This run uses the IHP SG13G2 PDK with a modified .lib file. The gates' delay, capacitance and power values were changed, so the results differ from those of the original IHP SG13G2. The other PDK files (.lef, .gds, wire RC) are unchanged.

File: config.mk
export PLATFORM = ihp-sg13g2
export DESIGN_NAME = fwd_hazard_unit_flat
export DESIGN_NICKNAME = d
export VERILOG_FILES = /design/src/rtl/fwd_pkg.sv /design/src/rtl/fwd_hazard_unit_if.sv /design/src/rtl/fwd_hazard_unit_match.sv /design/src/rtl/fwd_hazard_unit.sv /design/src/flat_wrapper.sv
export SDC_FILE = /design/constraint.sdc
export NUM_CORES = 1
export LEC_CHECK = 0
export ABC_CLOCK_PERIOD_IN_PS = 1600
export BUFFER_PORTS_ARGS = -buffer_cell sg13g2_buf_2
export CELL_PAD_IN_SITES_DETAIL_PLACEMENT = 1
export CELL_PAD_IN_SITES_GLOBAL_PLACEMENT = 1
export CORE_MARGIN = 24
export CORE_UTILIZATION = 43
export DETAILED_ROUTE_END_ITERATION = 8
export GPL_TIMING_DRIVEN = 1
export HOLD_SLACK_MARGIN = 0.08
export LIB_FILES = /design/modified/sg13g2_stdcell_typ_1p20V_25C.lib
export PLACE_DENSITY_LB_ADDON = 0.3
export REMOVE_ABC_BUFFERS = 1
export SKIP_LAST_GASP = 1
export SYNTH_ARGS = -nofsm -noshare
export SYNTH_HDL_FRONTEND = slang
export SYNTH_SLANG_ARGS = --single-unit
export TNS_END_PERCENT = 5
File: constraint.sdc
create_clock -name clk -period 1.6 [get_ports clk]
set_clock_uncertainty 0.15 [all_clocks]
set_input_delay 0.48 -clock clk [delete_from_list [all_inputs] [get_ports clk]]
set_output_delay 0.48 -clock clk [all_outputs]
set_load 0.01 [all_outputs]
File: src/rtl/fwd_pkg.sv
// Shared codes, forwarding word layout and shadow-slot type for the ID->EX forwarding unit.
// No logic here beyond a pure word-builder helper.
package fwd_pkg;
    localparam int REG_W  = 3;
    localparam int FW_W   = 6;
    localparam int FW_EN  = 3;
    localparam int FW_M2X = 2;

    localparam logic [1:0] WB_ADDPC = 2'b00;
    localparam logic [1:0] WB_MEM   = 2'b01;
    localparam logic [1:0] WB_ALU   = 2'b10;
    localparam logic [1:0] WB_IMM8  = 2'b11;

    typedef struct packed {
        logic             valid;
        logic             wr_en;
        logic [REG_W-1:0] rd;
        logic [1:0]       wb_sel;
    } slot_t;

    function automatic logic [FW_W-1:0] fw_word(input logic m2x, input logic [1:0] src);
        logic [FW_W-1:0] w;
        w         = '0;
        w[FW_EN]  = 1'b1;
        w[FW_M2X] = m2x;
        w[1:0]    = src;
        return w;
    endfunction
endpackage

File: src/rtl/fwd_hazard_unit_if.sv
// ID-side instruction fields and flush in, stall / forwarding words / event counters out.
// master drives the decode side, slave is the forwarding unit.
interface fwd_hazard_unit_if #(
    parameter int REG_W = 3,
    parameter int CNT_W = 16
);
    logic             id_valid;
    logic [REG_W-1:0] id_rs_a;
    logic             id_use_a;
    logic [REG_W-1:0] id_rs_b;
    logic             id_use_b;
    logic             id_wr_en;
    logic [REG_W-1:0] id_wr_reg;
    logic [1:0]       id_wb_sel;
    logic             flush;
    logic             stall;
    logic [5:0]       fwCntrlA;
    logic [5:0]       fwCntrlB;
    logic             ex_valid;
    logic [CNT_W-1:0] stall_cnt;
    logic [CNT_W-1:0] fwd_cnt;

    modport master (
        output id_valid, id_rs_a, id_use_a, id_rs_b, id_use_b,
               id_wr_en, id_wr_reg, id_wb_sel, flush,
        input  stall, fwCntrlA, fwCntrlB, ex_valid, stall_cnt, fwd_cnt
    );

    modport slave (
        input  id_valid, id_rs_a, id_use_a, id_rs_b, id_use_b,
               id_wr_en, id_wr_reg, id_wb_sel, flush,
        output stall, fwCntrlA, fwCntrlB, ex_valid, stall_cnt, fwd_cnt
    );
endinterface

File: src/rtl/fwd_hazard_unit_match.sv
// Per-operand hit detection against the EX and MEM shadow slots; purely combinational.
// The newest producer (EX) wins over MEM.
module fwd_match #(
    parameter int REG_W = 3
) (
    input  logic             use_i,
    input  logic [REG_W-1:0] rs_i,
    input  fwd_pkg::slot_t   ex_i,
    input  fwd_pkg::slot_t   mem_i,
    output logic             hit_e_o,
    output logic [5:0]       word_o
);
    import fwd_pkg::*;

    logic hit_m;

    always_comb begin
        hit_e_o = use_i & ex_i.valid & ex_i.wr_en & (ex_i.rd == rs_i);
        hit_m   = use_i & mem_i.valid & mem_i.wr_en & (mem_i.rd == rs_i);
        word_o  = '0;
        if (hit_e_o) begin
            word_o = fw_word(1'b0, ex_i.wb_sel);
        end else if (hit_m) begin
            word_o = fw_word(1'b1, mem_i.wb_sel);
        end
    end
endmodule

File: src/rtl/fwd_hazard_unit.sv
// Shadows EX/MEM writers, registers forwarding words for the instruction entering EX (1-cycle latency)
// and stalls IF/ID for one cycle on a load-use hazard, pushing a bubble into EX; flush beats stall.
module fwd_hazard_unit #(
    parameter int REG_W = 3,
    parameter int CNT_W = 16
) (
    input  logic             clk,
    input  logic             rst_n,
    fwd_hazard_unit_if.slave bus
);
    import fwd_pkg::*;

    localparam logic [CNT_W-1:0] CNT_ONE = CNT_W'(1);

    slot_t            ex_q, ex_d, mem_q;
    logic [FW_W-1:0]  fw_a_q, fw_a_d, fw_b_q, fw_b_d;
    logic [FW_W-1:0]  word_a, word_b;
    logic             hit_e_a, hit_e_b;
    logic             stall, load;
    logic [CNT_W-1:0] stall_cnt_q, stall_cnt_d, fwd_cnt_q, fwd_cnt_d;

    fwd_match #(.REG_W(REG_W)) u_match_a (
        .use_i   (bus.id_use_a),
        .rs_i    (bus.id_rs_a),
        .ex_i    (ex_q),
        .mem_i   (mem_q),
        .hit_e_o (hit_e_a),
        .word_o  (word_a)
    );

    fwd_match #(.REG_W(REG_W)) u_match_b (
        .use_i   (bus.id_use_b),
        .rs_i    (bus.id_rs_b),
        .ex_i    (ex_q),
        .mem_i   (mem_q),
        .hit_e_o (hit_e_b),
        .word_o  (word_b)
    );

    always_comb begin
        // A load in EX cannot feed X->X; hold ID one cycle so it forwards M->X instead.
        stall  = bus.id_valid & ~bus.flush & (hit_e_a | hit_e_b) & (ex_q.wb_sel == WB_MEM);
        load   = bus.id_valid & ~stall & ~bus.flush;
        ex_d   = '0;
        fw_a_d = '0;
        fw_b_d = '0;
        if (load) begin
            ex_d.valid  = 1'b1;
            ex_d.wr_en  = bus.id_wr_en;
            ex_d.rd     = bus.id_wr_reg;
            ex_d.wb_sel = bus.id_wb_sel;
            fw_a_d      = word_a;
            fw_b_d      = word_b;
        end

        stall_cnt_d = stall_cnt_q;
        if (stall && (stall_cnt_q != '1)) begin
            stall_cnt_d = stall_cnt_q + CNT_ONE;
        end
        fwd_cnt_d = fwd_cnt_q;
        if ((fw_a_q[FW_EN] | fw_b_q[FW_EN]) && (fwd_cnt_q != '1)) begin
            fwd_cnt_d = fwd_cnt_q + CNT_ONE;
        end
    end

    always_ff @(posedge clk or negedge rst_n) begin
        if (!rst_n) begin
            ex_q        <= '0;
            mem_q       <= '0;
            fw_a_q      <= '0;
            fw_b_q      <= '0;
            stall_cnt_q <= '0;
            fwd_cnt_q   <= '0;
        end else begin
            mem_q       <= ex_q;
            ex_q        <= ex_d;
            fw_a_q      <= fw_a_d;
            fw_b_q      <= fw_b_d;
            stall_cnt_q <= stall_cnt_d;
            fwd_cnt_q   <= fwd_cnt_d;
        end
    end

    assign bus.stall     = stall;
    assign bus.fwCntrlA  = fw_a_q;
    assign bus.fwCntrlB  = fw_b_q;
    assign bus.ex_valid  = ex_q.valid;
    assign bus.stall_cnt = stall_cnt_q;
    assign bus.fwd_cnt   = fwd_cnt_q;
endmodule
File: src/flat_wrapper.sv
// flat-port wrapper written by rule: the top's interface ports become plain ports
module fwd_hazard_unit_flat import fwd_pkg::*;
#(
    parameter int REG_W = 3,
    parameter int CNT_W = 16
)
  (clk, rst_n, bus_id_valid, bus_id_rs_a, bus_id_use_a, bus_id_rs_b, bus_id_use_b, bus_id_wr_en, bus_id_wr_reg, bus_id_wb_sel, bus_flush, bus_stall, bus_fwCntrlA, bus_fwCntrlB, bus_ex_valid, bus_stall_cnt, bus_fwd_cnt);
  fwd_hazard_unit_if #(.REG_W(REG_W), .CNT_W(CNT_W)) bus_i ();
  input  logic clk;
  input  logic rst_n;
  input wire logic [$bits(bus_i.id_valid)-1:0] bus_id_valid;
  input wire logic [$bits(bus_i.id_rs_a)-1:0] bus_id_rs_a;
  input wire logic [$bits(bus_i.id_use_a)-1:0] bus_id_use_a;
  input wire logic [$bits(bus_i.id_rs_b)-1:0] bus_id_rs_b;
  input wire logic [$bits(bus_i.id_use_b)-1:0] bus_id_use_b;
  input wire logic [$bits(bus_i.id_wr_en)-1:0] bus_id_wr_en;
  input wire logic [$bits(bus_i.id_wr_reg)-1:0] bus_id_wr_reg;
  input wire logic [$bits(bus_i.id_wb_sel)-1:0] bus_id_wb_sel;
  input wire logic [$bits(bus_i.flush)-1:0] bus_flush;
  output wire logic [$bits(bus_i.stall)-1:0] bus_stall;
  output wire logic [$bits(bus_i.fwCntrlA)-1:0] bus_fwCntrlA;
  output wire logic [$bits(bus_i.fwCntrlB)-1:0] bus_fwCntrlB;
  output wire logic [$bits(bus_i.ex_valid)-1:0] bus_ex_valid;
  output wire logic [$bits(bus_i.stall_cnt)-1:0] bus_stall_cnt;
  output wire logic [$bits(bus_i.fwd_cnt)-1:0] bus_fwd_cnt;
  assign bus_i.id_valid = bus_id_valid;
  assign bus_i.id_rs_a = bus_id_rs_a;
  assign bus_i.id_use_a = bus_id_use_a;
  assign bus_i.id_rs_b = bus_id_rs_b;
  assign bus_i.id_use_b = bus_id_use_b;
  assign bus_i.id_wr_en = bus_id_wr_en;
  assign bus_i.id_wr_reg = bus_id_wr_reg;
  assign bus_i.id_wb_sel = bus_id_wb_sel;
  assign bus_i.flush = bus_flush;
  assign bus_stall = bus_i.stall;
  assign bus_fwCntrlA = bus_i.fwCntrlA;
  assign bus_fwCntrlB = bus_i.fwCntrlB;
  assign bus_ex_valid = bus_i.ex_valid;
  assign bus_stall_cnt = bus_i.stall_cnt;
  assign bus_fwd_cnt = bus_i.fwd_cnt;
  fwd_hazard_unit #(.REG_W(REG_W), .CNT_W(CNT_W)) u_core (.clk(clk), .rst_n(rst_n), .bus(bus_i));
endmodule
File: ihp-sg13g2_excerpts/config.mk
# Some lines of ihp-sg13g2/config.mk
# A value set with ?= is a default, which the design's own settings replace.
export DONT_USE_CELLS += \
sg13g2_lgcp_1 \
sg13g2_sighold \
sg13g2_slgcp_1 \
sg13g2_dfrbp_2
export MIN_ROUTING_LAYER    ?= Metal2
export MAX_ROUTING_LAYER    ?= Metal5
File: ihp-sg13g2_excerpts/tech.lef
# Some lines of ihp-sg13g2/lef/sg13g2_tech.lef
LAYER Metal1
  TYPE ROUTING ;
  DIRECTION HORIZONTAL ;
  PITCH 0.42 ;
  WIDTH 0.16 ;
END Metal1
LAYER Metal2
  TYPE ROUTING ;
  DIRECTION VERTICAL ;
  PITCH 0.48 ;
  WIDTH 0.20 ;
END Metal2
LAYER Metal3
  TYPE ROUTING ;
  DIRECTION HORIZONTAL ;
  PITCH 0.42 ;
  WIDTH 0.20 ;
END Metal3
LAYER Metal4
  TYPE ROUTING ;
  DIRECTION VERTICAL ;
  PITCH 0.48 ;
  WIDTH 0.20 ;
END Metal4
LAYER Metal5
  TYPE ROUTING ;
  DIRECTION HORIZONTAL ;
  PITCH 0.42 ;
  WIDTH 0.20 ;
END Metal5
# Some lines of ihp-sg13g2/lef/sg13g2_stdcell.lef
SITE CoreSite
  CLASS CORE ;
  SIZE 0.48 BY 3.78 ;
END CoreSite
File: ihp-sg13g2_excerpts/setRC.tcl
# Some lines of ihp-sg13g2/setRC.tcl
# kohm/um and pF/um, for estimates until the routed wires are extracted.
set_layer_rc -layer Metal2 -resistance 2.53519E-03 -capacitance 1.69121E-04
set_layer_rc -layer Metal3 -resistance 1.54329E-03 -capacitance 1.82832E-04
set_layer_rc -layer Metal4 -resistance 6.31424E-04 -capacitance 1.66454E-04
set_layer_rc -layer Metal5 -resistance 6.84051E-04 -capacitance 8.57431E-05
set_wire_rc -signal -resistance 2.07259E-03 -capacitance 1.73072E-04
set_wire_rc -clock -resistance 2.48603E-03 -capacitance 1.44812E-04
File: ihp-sg13g2_excerpts/modified/cells.lib
/* modified .lib: these are not the original PDK's values */
/* An excerpt, not the whole library; the values are the modified ones that the flow read. Cells:
   for some kinds of gate, the type with the most total area after synthesis of the first run. It
   also covers part of the worst setup path after layout of the first run. Some of that path's arcs
   have their delay table, with only the index points near the path's slews and loads. Where several
   tables fit an arc's edges, the slowest sets its delay; tables that set no delay on this path are
   left out. The other tables are samples, cut to their first index points. Everything else is left
   out. */
/* /design/modified/sg13g2_stdcell_typ_1p20V_25C.lib (modified) */
library (sg13g2_stdcell_typ_1p20V_25C) {
  delay_model : table_lookup;
  capacitive_load_unit (1,pf);
  leakage_power_unit : "1pW";
  time_unit : "1ns";
  voltage_unit : "1V";
  nom_voltage : 1.2;
  power_lut_template (POWER_7x7ds1) {
    variable_1 : input_transition_time;
    variable_2 : total_output_net_capacitance;
  }
  lu_table_template (TIMING_DELAY_7x7ds1) {
    variable_1 : input_net_transition;
    variable_2 : total_output_net_capacitance;
  }
  power_lut_template (passive_POWER_7x1ds1) {
    variable_1 : input_transition_time;
  }
  cell (sg13g2_a21oi_1) {
    area : 9.072;
    cell_leakage_power : 180.874;
    pin (Y) {
      direction : "output";
      function : "!((A1*A2)+B1)";
      timing () {
        related_pin : "A1";
        timing_sense : negative_unate;
        timing_type : combinational;
        cell_rise (TIMING_DELAY_7x7ds1) {
          index_1 ("0.0966, 0.174");
          index_2 ("0.001, 0.0234, 0.039");
          values ( \
            "0.0595712, 0.173153, 0.247328", \
            "0.071124, 0.195531, 0.270649" \
          );
        }
      }
    }
    pin (A1) {
      direction : "input";
      capacitance : 0.00310434;
    }
    pin (A2) {
      direction : "input";
      capacitance : 0.00314097;
    }
    pin (B1) {
      direction : "input";
      capacitance : 0.00296464;
    }
  }
  cell (sg13g2_and2_1) {
    area : 9.072;
    cell_leakage_power : 258.707;
    pin (X) {
      direction : "output";
      function : "(A*B)";
      timing () {
        related_pin : "A";
        timing_sense : positive_unate;
        timing_type : combinational;
        cell_rise (TIMING_DELAY_7x7ds1) {
          index_1 ("0.0186, 0.0966, 0.174");
          index_2 ("0.001, 0.0234, 0.039");
          values ( \
            "0.0483972, 0.0986099, 0.130513", \
            "0.0718957, 0.122819, 0.154667", \
            "0.087316, 0.138842, 0.170855" \
          );
        }
      }
    }
    pin (A) {
      direction : "input";
      capacitance : 0.00287309;
    }
    pin (B) {
      direction : "input";
      capacitance : 0.00286582;
    }
  }
  cell (sg13g2_buf_1) {
    area : 7.2576;
    cell_leakage_power : 153.341;
    pin (X) {
      direction : "output";
      function : "A";
    }
    pin (A) {
      direction : "input";
      capacitance : 0.0026029;
    }
  }
  cell (sg13g2_buf_2) {
    area : 9.072;
    pin (X) {
      direction : "output";
      function : "A";
      timing () {
        related_pin : "A";
        timing_sense : positive_unate;
        timing_type : combinational;
        cell_rise (TIMING_DELAY_7x7ds1) {
          index_1 ("0.0186, 0.0966");
          index_2 ("0.001, 0.0468");
          values ( \
            "0.0330803, 0.0744592", \
            "0.05517, 0.0971866" \
          );
        }
      }
    }
    pin (A) {
      direction : "input";
      capacitance : 0.00301215;
    }
  }
  cell (sg13g2_dfrbpq_1) {
    area : 48.9888;
    cell_leakage_power : 561.568;
    pin (Q) {
      direction : "output";
      function : "IQ";
      timing () {
        related_pin : "CLK";
        timing_sense : non_unate;
        timing_type : rising_edge;
        cell_rise (TIMING_DELAY_7x7ds1) {
          index_1 ("0.0186, 0.0966, 0.174");
          index_2 ("0.001, 0.0234, 0.039");
          values ( \
            "0.0922241, 0.130718, 0.156274", \
            "0.114391, 0.153224, 0.178849", \
            "0.129536, 0.168297, 0.193916" \
          );
        }
      }
    }
    pin (CLK) {
      direction : "input";
      capacitance : 0.00360058;
      internal_power () {
        rise_power (passive_POWER_7x1ds1) {
          index_1 ("0.0186, 0.0966");
          values ( \
            "0.0124829, 0.0120464" \
          );
        }
      }
    }
    pin (D) {
      direction : "input";
      capacitance : 0.00184551;
    }
    pin (RESET_B) {
      direction : "input";
      capacitance : 0.00661266;
    }
    ff (IQ,IQN) {
      clear : "RESET_B'";
      clocked_on : "CLK";
      next_state : "D";
    }
  }
  cell (sg13g2_inv_1) {
    area : 5.4432;
    cell_leakage_power : 116.556;
    pin (Y) {
      direction : "output";
      function : "!(A)";
      timing () {
        related_pin : "A";
        timing_sense : negative_unate;
        timing_type : combinational;
        cell_rise (TIMING_DELAY_7x7ds1) {
          index_1 ("0.0186, 0.0966, 0.174");
          index_2 ("0.001, 0.0234, 0.039");
          values ( \
            "0.0215929, 0.0891417, 0.134544", \
            "0.0418251, 0.133748, 0.180959", \
            "0.0519323, 0.169082, 0.221799" \
          );
        }
      }
    }
    pin (A) {
      direction : "input";
      capacitance : 0.00387106;
    }
  }
  cell (sg13g2_mux2_1) {
    area : 18.144;
    cell_leakage_power : 379.362;
    pin (X) {
      direction : "output";
      function : "(!S*A0)+(S*A1)";
      timing () {
        related_pin : "A0";
        timing_sense : positive_unate;
        timing_type : combinational;
        cell_rise (TIMING_DELAY_7x7ds1) {
          index_1 ("0.0186, 0.0966, 0.174");
          index_2 ("0.001, 0.0234, 0.039");
          values ( \
            "0.0544337, 0.103091, 0.133675", \
            "0.0789026, 0.127789, 0.15844", \
            "0.0955535, 0.145055, 0.175805" \
          );
        }
      }
    }
    pin (A0) {
      direction : "input";
      capacitance : 0.00269713;
    }
    pin (A1) {
      direction : "input";
      capacitance : 0.00279807;
    }
    pin (S) {
      direction : "input";
      capacitance : 0.0048988;
    }
  }
  cell (sg13g2_nand3_1) {
    area : 9.072;
    cell_leakage_power : 136.008;
    pin (Y) {
      direction : "output";
      function : "!(A*B*C)";
      internal_power () {
        related_pin : "C";
        rise_power (POWER_7x7ds1) {
          index_1 ("0.0186, 0.0966");
          index_2 ("0.001, 0.0234");
          values ( \
            "0.00235165, 0.00236357", \
            "0.00213936, 0.00225689" \
          );
        }
      }
    }
    pin (A) {
      direction : "input";
      capacitance : 0.00359971;
    }
    pin (B) {
      direction : "input";
      capacitance : 0.00376186;
    }
    pin (C) {
      direction : "input";
      capacitance : 0.00372396;
    }
  }
  cell (sg13g2_nand4_1) {
    area : 10.8864;
    pin (Y) {
      direction : "output";
      function : "!(A*B*C*D)";
      timing () {
        related_pin : "C";
        timing_sense : negative_unate;
        timing_type : combinational;
        cell_fall (TIMING_DELAY_7x7ds1) {
          index_1 ("0.0186, 0.0966, 0.174");
          index_2 ("0.001, 0.0234, 0.039");
          values ( \
            "0.0601842, 0.195407, 0.288512", \
            "0.0796784, 0.218198, 0.31162", \
            "0.0932999, 0.238009, 0.331959" \
          );
        }
      }
    }
    pin (A) {
      direction : "input";
      capacitance : 0.00358879;
    }
    pin (B) {
      direction : "input";
      capacitance : 0.00376292;
    }
    pin (C) {
      direction : "input";
      capacitance : 0.00378634;
    }
    pin (D) {
      direction : "input";
      capacitance : 0.00374917;
    }
  }
  cell (sg13g2_nor2_1) {
    area : 7.2576;
    cell_leakage_power : 155.896;
    pin (Y) {
      direction : "output";
      function : "!(A+B)";
      timing () {
        related_pin : "A";
        timing_sense : negative_unate;
        timing_type : combinational;
        cell_rise (TIMING_DELAY_7x7ds1) {
          index_1 ("0.0186, 0.0966");
          index_2 ("0.001, 0.0234, 0.039");
          values ( \
            "0.0239103, 0.0985627, 0.149737", \
            "0.037398, 0.116303, 0.167649" \
          );
        }
      }
    }
    pin (A) {
      direction : "input";
      capacitance : 0.0040441;
    }
    pin (B) {
      direction : "input";
      capacitance : 0.00388235;
    }
  }
  cell (sg13g2_o21ai_1) {
    area : 9.072;
    cell_leakage_power : 191.226;
    pin (Y) {
      direction : "output";
      function : "!((A1+A2)*B1)";
      timing () {
        related_pin : "A1";
        timing_sense : negative_unate;
        timing_type : combinational;
        cell_rise (TIMING_DELAY_7x7ds1) {
          index_1 ("0.0186, 0.0966, 0.174");
          index_2 ("0.001, 0.0234");
          values ( \
            "0.0594889, 0.199028", \
            "0.08486, 0.227868", \
            "0.101357, 0.252551" \
          );
        }
      }
    }
    pin (A1) {
      direction : "input";
      capacitance : 0.00492246;
    }
    pin (A2) {
      direction : "input";
      capacitance : 0.00487728;
    }
    pin (B1) {
      direction : "input";
      capacitance : 0.00468606;
    }
  }
  cell (sg13g2_or3_1) {
    area : 12.7008;
    cell_leakage_power : 269.45;
    pin (X) {
      direction : "output";
      function : "(A+B+C)";
      timing () {
        related_pin : "A";
        timing_sense : positive_unate;
        timing_type : combinational;
        cell_rise (TIMING_DELAY_7x7ds1) {
          index_1 ("0.0186, 0.0966");
          index_2 ("0.001, 0.0234");
          values ( \
            "0.0522907, 0.10708", \
            "0.085408, 0.140516" \
          );
        }
      }
    }
    pin (A) {
      direction : "input";
      capacitance : 0.00389135;
    }
    pin (B) {
      direction : "input";
      capacitance : 0.00379145;
    }
    pin (C) {
      direction : "input";
      capacitance : 0.00360462;
    }
  }
  cell (sg13g2_tielo) {
    area : 7.2576;
    cell_leakage_power : 119.745;
    pin (L_LO) {
      direction : "output";
      function : "0";
    }
  }
  cell (sg13g2_xnor2_1) {
    area : 14.5152;
    cell_leakage_power : 208.401;
    pin (Y) {
      direction : "output";
      function : "!(A^B)";
      timing () {
        related_pin : "B";
        timing_sense : positive_unate;
        timing_type : combinational;
        when : "A";
        cell_rise (TIMING_DELAY_7x7ds1) {
          index_1 ("0.0186, 0.0966");
          index_2 ("0.001, 0.0234");
          values ( \
            "0.0633069, 0.125453", \
            "0.0933078, 0.156856" \
          );
        }
      }
      internal_power () {
        related_pin : "B";
        rise_power (POWER_7x7ds1) {
          index_1 ("0.0186, 0.0966, 0.174");
          index_2 ("0.001, 0.0234, 0.039");
          values ( \
            "0.0107388, 0.0106942, 0.0104505", \
            "0.0102836, 0.0104964, 0.0104447", \
            "0.0102911, 0.0105152, 0.010441" \
          );
        }
      }
    }
    pin (A) {
      direction : "input";
      capacitance : 0.00809538;
    }
    pin (B) {
      direction : "input";
      capacitance : 0.00732717;
    }
  }
}
Results with the modified .lib:
# After elaboration in Yosys (flattened, before gate mapping)
# Index checks and enable logic that the tools add are counted.
[totals]
register_bits = 54
inputBits = 18
out_inout_bits = 46
wordCells = 51
[classes]
n_addsub = 2
n_eq_ne = 7
muxes = 7
n_bitwise = 21
n_reduce_logical = 2
[ops]
columns = ["operator", "n"]
rows = [
  ["$add A16 B1 Y16 const B", 2],
  ["$ne A16 B16 Y1 const B", 2],
  ["$mux W4", 6],
  ["$and A1 B1 Y1", 17],
  ["$eq A3 B3 Y1", 4],
  ["$mux W7", 1],
  ["$eq A2 B1 Y1 const B", 1],
  ["$logic_and A1 B1 Y1", 2],
  ["$not A1 Y1", 2],
  ["$or A1 B1 Y1", 2],
]

# Logic depth before layout (Yosys ltp)
# Gate-level depths: netlist of the first run.
[depth]
word_depth = 10
mapped_depth = 6
depth_no_buf = 5

# Modules after synthesis
# From an unflattened synthesis of the first run, not the netlist that was laid out.
[hier_totals]
hier_cells = 251
hier_area_um2 = 4766.4
[by_module_without_submodules]
columns = ["mod", "n_inst", "cells_per_inst", "area_each_um2", "seq_area_each_um2"]
rows = [
  ["fwd_hazard_unit", 1, 209, 4291.1, 2841.4],
  ["fwd_match", 2, 21, 237.7, 0.0],
]

# Least setup slack after synthesis of the first run
# Ideal clock, no wire load.
[synth_path]
kind = "input to output"
startpoint = "input bus_id_use_b"
endpoint = "output bus_stall"
arrival_time_ps = 996
required_time_ps = 970
setup_slack_ps = -26
stages = 4
path_buffers = 1
cell_sequence = "and3_1 > nand4_1 > a21oi_1 > buf_2"
[synth_between]
elab_chain_cells = 6
[synth_lines]
columns = ["element", "line_no", "source"]
rows = [
  ["start: declaration", "flat_wrapper.sv:15", "input wire logic [$bits(bus_i.id_use_b)-1:0] bus_id_use_b;"],
  ["$and A1 B1 Y1 (3 in a row)", "fwd_hazard_unit_match.sv:18", "hit_e_o = use_i & ex_i.valid & ex_i.wr_en & (ex_i.rd == rs_i);"],
  ["$or A1 B1 Y1", "fwd_hazard_unit.sv:42", "stall = bus.id_valid & ~bus.flush & (hit_e_a | hit_e_b) & (ex_q.wb_sel == WB_MEM);"],
  ["$and A1 B1 Y1 (2 in a row)", "fwd_hazard_unit.sv:42", ""],
  ["end: declaration", "flat_wrapper.sv:20", "output wire logic [$bits(bus_i.stall)-1:0] bus_stall;"],
]
# Every way passes these cells.

# Final worst setup path of the first run
[layout_path]
startpoint = "input bus_id_rs_b[0]"
endpoint = "output bus_stall"
[layout_between]
elab_chain_cells = 5
[layout_lines]
columns = ["element", "line_no", "source"]
rows = [
  ["start: declaration", "flat_wrapper.sv:14", "input wire logic [$bits(bus_i.id_rs_b)-1:0] bus_id_rs_b;"],
  ["$eq A3 B3 Y1", "fwd_hazard_unit_match.sv:18", ""],
  ["$and A1 B1 Y1", "fwd_hazard_unit_match.sv:18", ""],
  ["$or A1 B1 Y1", "fwd_hazard_unit.sv:42", ""],
  ["$and A1 B1 Y1 (2 in a row)", "fwd_hazard_unit.sv:42", ""],
]
# Every way passes these cells.

# Use of the excerpt's cells after synthesis of the first run
[synth_cell_usage]
columns = ["cell", "n", "total_area_um2"]
rows = [
  ["dfrbpq_1", 54, 2645.4],
  ["xnor2_1", 30, 435.5],
  ["nand3_1", 15, 136.1],
  ["nand4_1", 12, 130.6],
  ["and2_1", 12, 108.9],
  ["o21ai_1", 10, 90.7],
  ["nor2_1", 12, 87.1],
  ["mux2_1", 3, 54.4],
  ["a21oi_1", 5, 45.4],
  ["inv_1", 8, 43.5],
  ["buf_1", 5, 36.3],
  ["or3_1", 1, 12.7],
  ["buf_2", 1, 9.1],
  ["tielo", 1, 7.3],
  ["other types (12)", 45, 457.2],
  ["all cells", 214, 4300.1],
]

# Cell delays on the worst setup path of the routed design of the first run
# With extracted wires. A load is pins plus wire; the timer also models wire resistance, so a delay can differ from the table's value at that load.
[layout_launch]
kind = "input to output"
input_arrival_ns = 0.4800
[layout_path_arcs]
columns = ["cell", "arc", "edges", "input_wire_delay_ns", "in_slew_ns", "output_load_pF", "cell_delay_ns", "out_arrival_ns"]
rows = [
  ["buf_2", "A -> X", "rise -> rise", 0.0000, 0.0001, 0.0185, 0.0434, 0.5235],
  ["xnor2_1", "B -> Y", "rise -> rise", 0.0002, 0.0277, 0.0048, 0.0772, 0.6009],
  ["nand4_1", "C -> Y", "rise -> fall", 0.0000, 0.0657, 0.0116, 0.1369, 0.7378],
  ["a21oi_1", "A1 -> Y", "fall -> rise", 0.0001, 0.1217, 0.0065, 0.0922, 0.8301],
  ["buf_2", "A -> X", "rise -> rise", 0.0001, 0.0676, 0.0162, 0.0607, 0.8909],
  ["buf_2", "A -> X", "rise -> rise", 0.0004, 0.0263, 0.0141, 0.0470, 0.9384],
]
[layout_capture]
arrival_time_ns = 0.9386
required_time_ns = 0.9700
setup_slack_ns = 0.0314

Results with the modified .lib:
==> results of run 1 <==
[registers in the layout, summed over array words and instances, names as in the netlist]
signal and count:
u_core.bus.ex_valid 1, u_core.bus.fwCntrlA 4, u_core.bus.fwCntrlB 4, u_core.bus.fwd_cnt 16, u_core.bus.stall_cnt 16, u_core.ex_q 6, u_core.mem_q 7
[metrics by stage]
step                      cells  hold WS (ps)
final                       338          78.8
after global routing        338          97.3
after CTS                   338          80.2
after detailed placement    286         -17.5
after global placement      286         -22.0
after floorplan             211         -32.3
[power by group through the flow]
| stage | registers [mW] | logic [mW] | clock network, mW |
|---|---|---|---|
| 4_1_cts | 2.09 | 0.0942 | 0.512 |
| 3_5_place_dp | 2.11 | 0.0788 | 0 |
| 3_3_place_gp | 2.11 | 0.0769 | 0 |
| 5_1_grt | 2.09 | 0.104 | 0.567 |
| 2_1_floorplan | 2.11 | 0.0293 | 0 |
| 6_report | 2.09 | 0.0942 | 0.491 |
[worst max path at each step]
stage                         from         to  slack (ps)  cells after the start
finish              bus_id_rs_b[0]  bus_stall          30                      6
global route        bus_id_rs_b[0]  bus_stall           5                      6
CTS                 bus_id_rs_b[0]  bus_stall          20                      6
detailed placement  bus_id_rs_b[0]  bus_stall          30                      6
global placement    bus_id_rs_b[0]  bus_stall          40                      6
floorplan             bus_id_use_b  bus_stall        -120                      3
[repair_timing]
action | in CTS | in global routing
setup endpoints to repair | 0 | 1
resized for setup | 0 | 1
endpoints found under the hold margin | 37 | 0
hold buffers | 41 | 0
[tightest hold or removal path: cells and delay by family (launching register included)]
kind / cells / cell delay, ps
AO/OA/AOI/OAI: 1 / 40
buffers and inverters: 1 / 50
flip-flops: 1 / 110
[cells by family after synthesis]
family	Yosys count	synth area share (%)
compound gates	19	4.35
other cells	1	0.169
buf+inv	14	2.07
xor+xnor	34	11.5
flops	54	61.5
simple gates	89	19.2
mux	3	1.27
[cell type report]
type / instances / area, um^2
Multi-Input combinational cell: 145 / 1560
Clock buffer: 9 / 131
Inverter: 8 / 43.5
Timing Repair Buffer: 116 / 1320
Fill cell: 598 / 3690
Tie cell: 4 / 29.0
Clock inverter: 2 / 10.9
Sequential cell: 54 / 2650
[layer usage]
metal	share of wire [%]	GRT usage, %	up-vias	routed length (um)
Metal2	56	15.6	858	5000
Metal4	1.0	0	0	91
Metal1	-	-	1015	-
Metal5	0	0	-	0
Metal3	43	8.70	20	3810
[placed cells by master (no fill, tap or decap)]
master,Yosys,final
buf_2,1,61
dfrbpq_1,54,54
dlygate4sd3_1,0,41
xnor2_1,30,30
nand2_1,16,16
nand3_1,15,15
buf_1,5,14
nand4_1,12,12
and2_1,12,12
nor2_1,12,12
o21ai_1,10,10
inv_1,8,10
buf_4,0,9
nor2b_1,6,6
and3_1,5,5
a21oi_1,5,5
and4_1,4,4
xor2_1,4,4
tielo,1,4
mux2_1,3,3
nand2b_1,2,2
a21o_1,2,2
nor3_1,2,2
or2_1,1,1
or3_1,1,1
a22oi_1,1,1
nor4_1,1,1
a221oi_1,1,1
==> summary.md, run 1 <==
| Metric | Value |
|---|---|
| Outcome | finished, final reports clean |
| R2r endpoint | u_core.bus.fwCntrlA[1]$_DFF_PN0_ |
| Boundary Pins | 64 |
| GP Congestion | 0.511 |
| Total number of vias | 1893 |
| CTS Buffer Depth | 2 |
| Worst-margin pin slew | 248 ps |
| Post-DR wirelength/cell | 26.3 um |
| Via-to-Cell Ratio | 5.60 |
| Hold crit path type | reg -> reg |
| Min-delay src | u_core.bus.stall_cnt[15]$_DFFE_PN0P_ |
| Endpoints failing setup | 0 |
| Root buf cell | buf_4 |
| Die Span Y | 148 um |
| Antenna-violating nets left | 0 |
| Gate power share | 3.5% |
| CP max stage cell | nand4_1 |
| Most common library cells after synthesis | dfrbpq_1 (54), xnor2_1 (30), nand2_1 (16), nand3_1 (15) |
| Worst R2R Start | u_core.ex_q[2]$_DFF_PN0_ |
| Leakage | 427 nW |
| CTS tree | done |
| Yosys Warn Count | 1 |
| PnR worst setup slack | 31.4 ps |
| Std-Cell Rows | 25 |
| Power Internal | 2.29 mW |
| Pre-CTS WS | 28.1 ps |
| F_max | 0.637 GHz |
| Core ar. | 9430 um^2 |
| Largest net degree at the start of global routing | 9 |
| Slew headroom | 90.1% |
| Share of cells above drive strength 1 | 20.7% |
| Setup bufs post-CTS | 0 |
| CP Launch Type | input port |
| Synth top area share | 61.5% |
| Final hold vios | 0 |
| Area leader, netlist | dfrbpq_1 |
| Clk Latency, worst-skew pair | 140 ps |
| Final core utilization | 60.9% |
| Slowest Stage Delay on Critical Path | 140 ps |
| Total global routing overflow | 0 |
| DRT iter0 DRCs | 110 |
| H-tree level count | 3 |
| Total GRT Usage | 5.88% |
| RSZ-0062 raised after global routing | false |
| Pwr Total | 2.68 mW |
| Detailed Place HPWL | 6.66 mm |
| Final wirelength | 8.89 mm |
| Initial cell density of the core | 45.6% |
| Depth of the most critical reg-to-reg path | 6 |
| Drt first pass iters | 4 |
| Crit. End Element | primary output |
| Die width | 148 um |
| Minimum clock period | 1570 ps |
| Final Cell Area | 5740 um^2 |
| Clock sinks | 54 |
| # port buffers | 59 |
| Post-synthesis sequential area ratio | 61.5% |
| Buf/Inv on CP | 3 |
| Area growth syn-to-layout | 33.5% |
| DRC Markers | 0 |
| Die area | 21900 um^2 |
| Vias in the first global route | 2135 |
| Top-count cell post-synth | dfrbpq_1 |
| Worst Path Max Fanout | 2 |
| WHS Path Cells | 2 |
| PD cells | 466 nW/um^2 |
| Syn Area/Cell | 20.1 um^2 |
| Fin crit share | 98.0% |
| Cts bufs inserted | 9 |
| Clock share of power | 18.3% |
| Antenna diodes | 0 |
| R2r setup slk | 390 ps |
| Final nets | 356 |
| CP Class | in -> out |
| Most prevalent standard cell on the critical path | buf_2 |
| Hold path endpoint | u_core.bus.stall_cnt[15]$_DFFE_PN0P_ |
| P_sw | 0.385 mW |
| Worst EP required | 970 ps |
| Most used DFF post-synth | dfrbpq_1 |
| Tap cells | 0 |
| CTS clk-pin slew, worst paths | 30 ps |
| CP delay by family, top | buffers and inverters |
| Critical-path cell list | buf_2 > xnor2_1 > nand4_1 > a21oi_1 > buf_2 > buf_2 |
| Max-cap violations | 0 |
| Sequential power share | 78.1% |
| Post-synthesis cell type count | 26 |
| Area contributors post-synth | dfrbpq_1 (62%), xnor2_1 (10%), nand3_1 (3.2%), nand4_1 (3.0%), nand2_1 (2.7%) |
| Max-slew violation count | 0 |
| Max-fanout violation count | 0 |
| Synthesized instance count | 214 |
| Initial antenna violation count | 0 |
| Yosys reg bits | 54 |
| Cell Area, Synth | 4300 um^2 |
| First-pass GRT wire length | 14.3 mm |
| Largest vdd supply drop | 10500 uV |
| Switching share of power | 14.4% |
| Setup TNS | 0 ps |
| DP Area | 4930 um^2 |
| Arr. time, crit path | 940 ps |
Power figures use the tool's default switching activity.
==> run 2: changes to the inputs <==
--- a/config.mk
+++ b/config.mk
@@ -5,6 +5,7 @@
 export SDC_FILE = /design/constraint.sdc
 export NUM_CORES = 1
 export LEC_CHECK = 0
+export ABC_AREA = 1
 export ABC_CLOCK_PERIOD_IN_PS = 1600
 export BUFFER_PORTS_ARGS = -buffer_cell sg13g2_buf_2
 export CELL_PAD_IN_SITES_DETAIL_PLACEMENT = 1
Results with the modified .lib:
==> run 2 against run 1 <==
Sequential power rose by 9%. Maximum frequency fell by 0.42%. Hold slack improved by 2.5 ps. Final cell count rose by 29%. Power rose by 15%. Critical path depth rose by 2. Critical path type unchanged. Largest cell class unchanged. Largest power group unchanged. Highest routed layer unchanged.
==> summary.md, run 2 <==
| Metric | Value |
|---|---|
| Worst Path Max Fanout | 2 |
| Via-to-Cell Ratio | 5.43 |
| Share of cells above drive strength 1 | 20.1% |
| Worst EP required | 970 ps |
| Most common library cells after synthesis | nor2_1 (77), dfrbpq_1 (54), nor3_1 (47), inv_1 (24), nor2b_1 (16) |
| CTS tree | done |
| Std-Cell Rows | 27 |
| Post-synthesis simple-gate area fraction | 32.1% |
| Post-DR wirelength/cell | 25.2 um |
| CTS clk-pin slew, worst paths | 30 ps |
| Metal4 wire length | 56 um |
| Tap cells | 0 |
| Synth top area share | 53.6% |
| Sequential power share | 74.1% |
| CP Class | in -> out |
| Power Internal | 2.50 mW |
| Leakage | 526 nW |
| P_sw | 0.564 mW |
| GP Congestion | 0.498 |
| Synthesized instance count | 309 |
| H-tree level count | 3 |
| Post-synthesis cell type count | 26 |
| Most used DFF post-synth | dfrbpq_1 |
| Initial antenna violation count | 0 |
| Post-synthesis sequential area ratio | 53.6% |
| Area leader, netlist | dfrbpq_1 |
| PnR worst setup slack | 24.8 ps |
| Vias in the first global route | 2580 |
| Hold crit path type | reg -> reg |
| Min-delay src | u_core.bus.fwd_cnt[9]$_DFFE_PN0P_ |
| Total GRT Usage | 6.33% |
| Pwr Total | 3.07 mW |
| Antenna diodes | 0 |
| Clk Latency, worst-skew pair | 140 ps |
| Slew headroom | 91.3% |
| Most frequent cells in the layout | nor2_1 (77), buf_2 (62), dfrbpq_1 (54) |
| Final wirelength | 11.0 mm |
| Worst-margin pin slew | 217 ps |
| Clock share of power | 16.3% |
| Die Span Y | 155 um |
| Clock sinks | 54 |
| # port buffers | 59 |
| RSZ-0062 raised after global routing | true |
| Max-fanout violation count | 0 |
| Final hold vios | 0 |
| Antenna-violating nets left | 0 |
| Minimum clock period | 1580 ps |
| Switching share of power | 18.4% |
| Final nets | 455 |
| CP Launch Type | input port |
| First-pass GRT wire length | 17.2 mm |
| Outcome | finished, final reports clean |
| Arr. time, crit path | 950 ps |
| Largest family of logic cells by synthesized area | simple AND/OR/NAND/NOR gates |
| Endpoints failing setup | 0 |
| Cell Area, Synth | 4940 um^2 |
| Yosys Warn Count | 1 |
| Total number of vias | 2375 |
| Total global routing overflow | 0 |
| Max-cap violations | 0 |
| Drt first pass iters | 4 |
| Xor and xnor area share after synthesis | 7.64% |
| DRT iter0 DRCs | 121 |
| PD cells | 485 nW/um^2 |
| Final core utilization | 57.9% |
| Die area | 24100 um^2 |
| Max-slew violation count | 0 |
| Worst R2R Start | u_core.bus.stall_cnt[0]$_DFFE_PN0P_ |
| CTS Buffer Depth | 2 |
| Wire length on Metal3 | 4.60 mm |
| Pre-CTS WS | -2.81 ps |
| Cts bufs inserted | 9 |
| Largest vdd supply drop | 3860 uV |
| Gate power share | 9.7% |
| Worst setup path start | bus_id_use_b |
| Leading cell type in the layout, fill and taps excluded | nor2_1 |
| Boundary Pins | 64 |
| Metal2 wire length | 6.35 mm |
| Initial cell density of the core | 45.2% |
| Area growth syn-to-layout | 28.1% |
| Largest net degree at the start of global routing | 9 |
| Area contributors post-synth | dfrbpq_1 (54%), nor2_1 (11%), nor3_1 (8.6%), xnor2_1 (4.4%), xor2_1 (3.2%) |
| Root buf cell | buf_4 |
| Die width | 155 um |
| Syn Area/Cell | 16.0 um^2 |
| Core ar. | 10900 um^2 |
| Compound-Gate Fraction of Synth Area | 1.36% |
| Fin crit share | 98.4% |
| Detailed Place HPWL | 8.30 mm |
| Post-synthesis mux area share | 0% |
| DRC Markers | 0 |
| F_max | 0.635 GHz |
| Yosys reg bits | 54 |
| Crit. End Element | primary output |
| Top-count cell post-synth | nor2_1 |
[run 2: cell types whose count changed in the layout (fill, tap and decap cells not counted), sizes merged, moves of 12 or more]
cell | before | now
and2 | 12 | 0
buf | 84 | 101
inv | 10 | 27
nor2 | 12 | 78
nor3 | 2 | 54
xnor2 | 30 | 15
[run 2: power by group through the flow]
| stage | sequential, mW | clock, mW | combinational (mW) |
|---|---|---|---|
| after floorplan | 2.30 | 0 | 0.127 |
| after global placement | 2.29 | 0 | 0.250 |
| after detailed placement | 2.30 | 0 | 0.262 |
| after CTS | 2.27 | 0.520 | 0.302 |
| after global routing | 2.28 | 0.566 | 0.330 |
| final | 2.27 | 0.499 | 0.297 |
[run 2: repair_timing]
item                                    4_1_cts  5_1_grt
hold buffers                                 33        0
pin swaps                                     0        1
gates resized for setup                       0        3
endpoints found under the setup margin        1        2
gates cloned                                  0        0
endpoints found under the hold margin        33        0
setup buffers                                 1        1
[run 2: layer usage]
metal	global-route usage, %	vias up	part of all wire (%)
Metal1	-	1289	-
Metal2	16.8	1069	58
Metal3	9.41	17	42
Metal4	0	0	0.51
Metal5	0	-	0
[run 2: worst max-delay path, cell delays in order]
cell and delay [ps]:
buf_2 40, nand3_1 70, nor3_1 60, nand3b_1 100, nor2_1 70, nor2_1 30
nor3_2 50, buf_2 60
[run 2: cell families (layout without fill, tap and decap cells)]
group | after synthesis | in the layout
flip-flops | 54 | 54
buffers and inverters | 36 | 161
AO/OA/AOI/OAI | 7 | 7
XOR/XNOR | 26 | 26
AND/OR/NAND/NOR | 185 | 185
other | 1 | 4
[run 2: worst paths after layout]
path	slack [ps]	cells past startpoint	endpoint
worst min-delay path	80	2	u_core.bus.fwd_cnt[9]$_DFFE_PN0P_
worst max register to register	80	13	u_core.bus.stall_cnt[15]$_DFFE_PN0P_
worst min register to register	80	2	u_core.bus.fwd_cnt[9]$_DFFE_PN0P_
min in group asynchronous	350	1	u_core.bus.stall_cnt[10]$_DFFE_PN0P_
worst max-delay path	20	8	bus_stall
max in group asynchronous	670	3	u_core.bus.fwd_cnt[0]$_DFFE_PN0P_
[run 2: final cells by class]
cell class / count / area [um^2]
Fill cell: 736 / 4600
Clock inverter: 2 / 10.9
Clock buffer: 9 / 131
Sequential cell: 54 / 2650
Tie cell: 4 / 29.0
Multi-Input combinational cell: 218 / 2050
Inverter: 25 / 142
Timing Repair Buffer: 125 / 1320
[run 2: per-stage QoR]
stage                     TNS (ps)  cell area (um^2)  hold slack [ps]  instances
after floorplan              -1920              4850            -35.5        301
after global placement           0              5610            -33.4        391
after detailed placement     -2.81              5610            -27.5        391
after CTS                        0              6300             82.3        436
after global routing         -60.5              6330              100        437
final                            0              6330             81.3        437
==> run 3: changes to the inputs <==
--- a/config.mk
+++ b/config.mk
@@ -16,6 +16,7 @@
 export GPL_TIMING_DRIVEN = 1
 export HOLD_SLACK_MARGIN = 0.08
 export LIB_FILES = /design/modified/sg13g2_stdcell_typ_1p20V_25C.lib
+export MAX_ROUTING_LAYER = Metal4
 export PLACE_DENSITY_LB_ADDON = 0.3
 export REMOVE_ABC_BUFFERS = 1
 export SKIP_LAST_GASP = 1
Results with the modified .lib:
==> run 3 against run 2 <==
Hold slack better by 0.71 ps. Via count decreased by 0.51%. First-iteration DRC count rose by 9.9%. Maximum frequency is 0.29% higher. Power barely moved. Final cell count unchanged. Utilization stayed put. Register-to-register slack hardly changed. Sequential power is essentially flat.
==> summary.md, run 3 (same netlist as run 2, synthesis figures left out) <==
| Metric | Value |
|---|---|
| H-tree level count | 3 |
| DP Area | 5610 um^2 |
| DRT iter0 DRCs | 133 |
| Switching share of power | 18.4% |
| Slew headroom | 91.5% |
| Cts bufs inserted | 9 |
| Boundary Pins | 64 |
| Worst Path Max Fanout | 2 |
| Final nets | 455 |
| Sequential power share | 74.1% |
| R2r setup slk | 80 ps |
| Total number of vias | 2363 |
| Final core utilization | 57.9% |
| Endpoints failing setup | 0 |
| DRC Markers | 0 |
| # port buffers | 59 |
| Root buf cell | buf_4 |
| Drt first pass iters | 4 |
| Outcome | finished, final reports clean |
| Via-to-Cell Ratio | 5.41 |
| Worst-margin pin slew | 213 ps |
| Core ar. | 10900 um^2 |
| CTS tree | done |
| Antenna-violating nets left | 0 |
| P_sw | 0.564 mW |
| Max-cap violations | 0 |
| GP Congestion | 0.616 |
| Depth of the most critical reg-to-reg path | 13 |
| CP Class | in -> out |
| CTS clk-pin slew, worst paths | 30 ps |
| Leading cell type in the layout, fill and taps excluded | nor2_1 |
| Arr. time, crit path | 940 ps |
| Critical path capture point | bus_stall |
| Fin crit share | 98.2% |
| Worst R2R Start | u_core.bus.stall_cnt[0]$_DFFE_PN0P_ |
| Most frequent cells in the layout | nor2_1 (77), buf_2 (62), dfrbpq_1 (54) |
| Detailed Place HPWL | 8.30 mm |
| Initial antenna violation count | 0 |
| R2r endpoint | u_core.bus.stall_cnt[15]$_DFFE_PN0P_ |
| Power Internal | 2.50 mW |
| Area growth syn-to-layout | 28.1% |
| Leakage | 526 nW |
| Max-slew violation count | 0 |
| Tap cells | 0 |
| Hold crit path type | reg -> reg |
| Die area | 24100 um^2 |
| Clk Latency, worst-skew pair | 140 ps |
| Die Span Y | 155 um |
| Setup TNS | 0 ps |
| Final Cell Area | 6330 um^2 |
| Worst EP required | 970 ps |
| Total global routing overflow | 0 |
| Inst Count DP | 391 |
| Crit. End Element | primary output |
| PD cells | 485 nW/um^2 |
| Final hold vios | 0 |
| Antenna diodes | 0 |
| Largest vdd supply drop | 3830 uV |
| F_max | 0.637 GHz |
| Vias in the first global route | 2597 |
| Std-Cell Rows | 27 |
| Minimum clock period | 1570 ps |
| CTS Buffer Depth | 2 |
| Post-DR wirelength/cell | 25.1 um |
| Clock share of power | 16.3% |
| Largest net degree at the start of global routing | 9 |
| Final wirelength | 11.0 mm |
| Gate power share | 9.6% |
| Initial cell density of the core | 45.2% |
| CP Launch Type | input port |
| Worst setup path start | bus_id_rs_a[1] |
| First-pass GRT wire length | 17.2 mm |
| Total GRT Usage | 8.78% |
| Share of cells above drive strength 1 | 20.1% |
| Max-fanout violation count | 0 |
| RSZ-0062 raised after global routing | true |
| Clock sinks | 54 |
| Hold slack | 82.0 ps |
| Die width | 155 um |
| Finished Layout Cells | 437 |
[run 3: power groups by stage]
stage	Clock [mW]	Sequential [mW]	Combinational [mW]
after floorplan	0	2.30	0.127
after global placement	0	2.29	0.250
after detailed placement	0	2.30	0.262
after CTS	0.520	2.27	0.302
after global routing	0.564	2.28	0.330
final	0.500	2.27	0.296
[run 3: metrics by stage]
stage	worst slack, ps	power (mW)
global route	-43.4	3.18
detailed placement	-2.81	2.56
CTS	2.25	3.10
finish	29.3	3.07
floorplan	-147	2.42
global placement	22.7	2.54
[run 3: worst min-delay path by stage]
stage | cells after the start | slack (ps) | to | from
CTS | 2 | 80 | u_core.bus.fwCntrlB[1]$_DFF_PN0_ | u_core.ex_q[1]$_DFF_PN0_
floorplan | 0 | -40 | u_core.mem_q[0]$_DFF_PN0_ | u_core.ex_q[0]$_DFF_PN0_
global route | 2 | 100 | u_core.bus.fwd_cnt[9]$_DFFE_PN0P_ | u_core.bus.fwd_cnt[9]$_DFFE_PN0P_
global placement | 0 | -30 | u_core.mem_q[0]$_DFF_PN0_ | u_core.ex_q[0]$_DFF_PN0_
finish | 2 | 80 | u_core.bus.fwd_cnt[9]$_DFFE_PN0P_ | u_core.bus.fwd_cnt[9]$_DFFE_PN0P_
detailed placement | 0 | -30 | u_core.mem_q[0]$_DFF_PN0_ | u_core.ex_q[0]$_DFF_PN0_
[run 3: per-layer routing]
layer	track usage [%]	vias to the layer above	wire length (um)
Metal4	0	0	65
Metal5	-	-	0
Metal2	16.7	1057	6340
Metal3	9.41	17	4570
Metal1	-	1289	-
[run 3: worst max-delay path: stages]
cell,delay [ps]
buf_2,40
xor2_1,90
nor2_1,40
nand3_1,80
nor2_1,70
nor2_1,30
nor3_2,50
buf_2,60
[run 3: timing repair]
action                     4_1_cts  5_1_grt
gates cloned                     0        0
pin swaps                        0        1
hold buffers                    33        0
setup buffers                    1        1
hold endpoints to repair        33        0
gates resized for setup          0        3
setup endpoints to repair        1        2
[run 3: cell type report]
type	instances	area (um^2)
inverters	25	142
clock buffers	9	131
clock inverters	2	10.9
repair buffers	125	1320
flip-flops and latches	54	2650
tie cells	4	29.0
fillers	736	4600
multi-input cells	218	2050
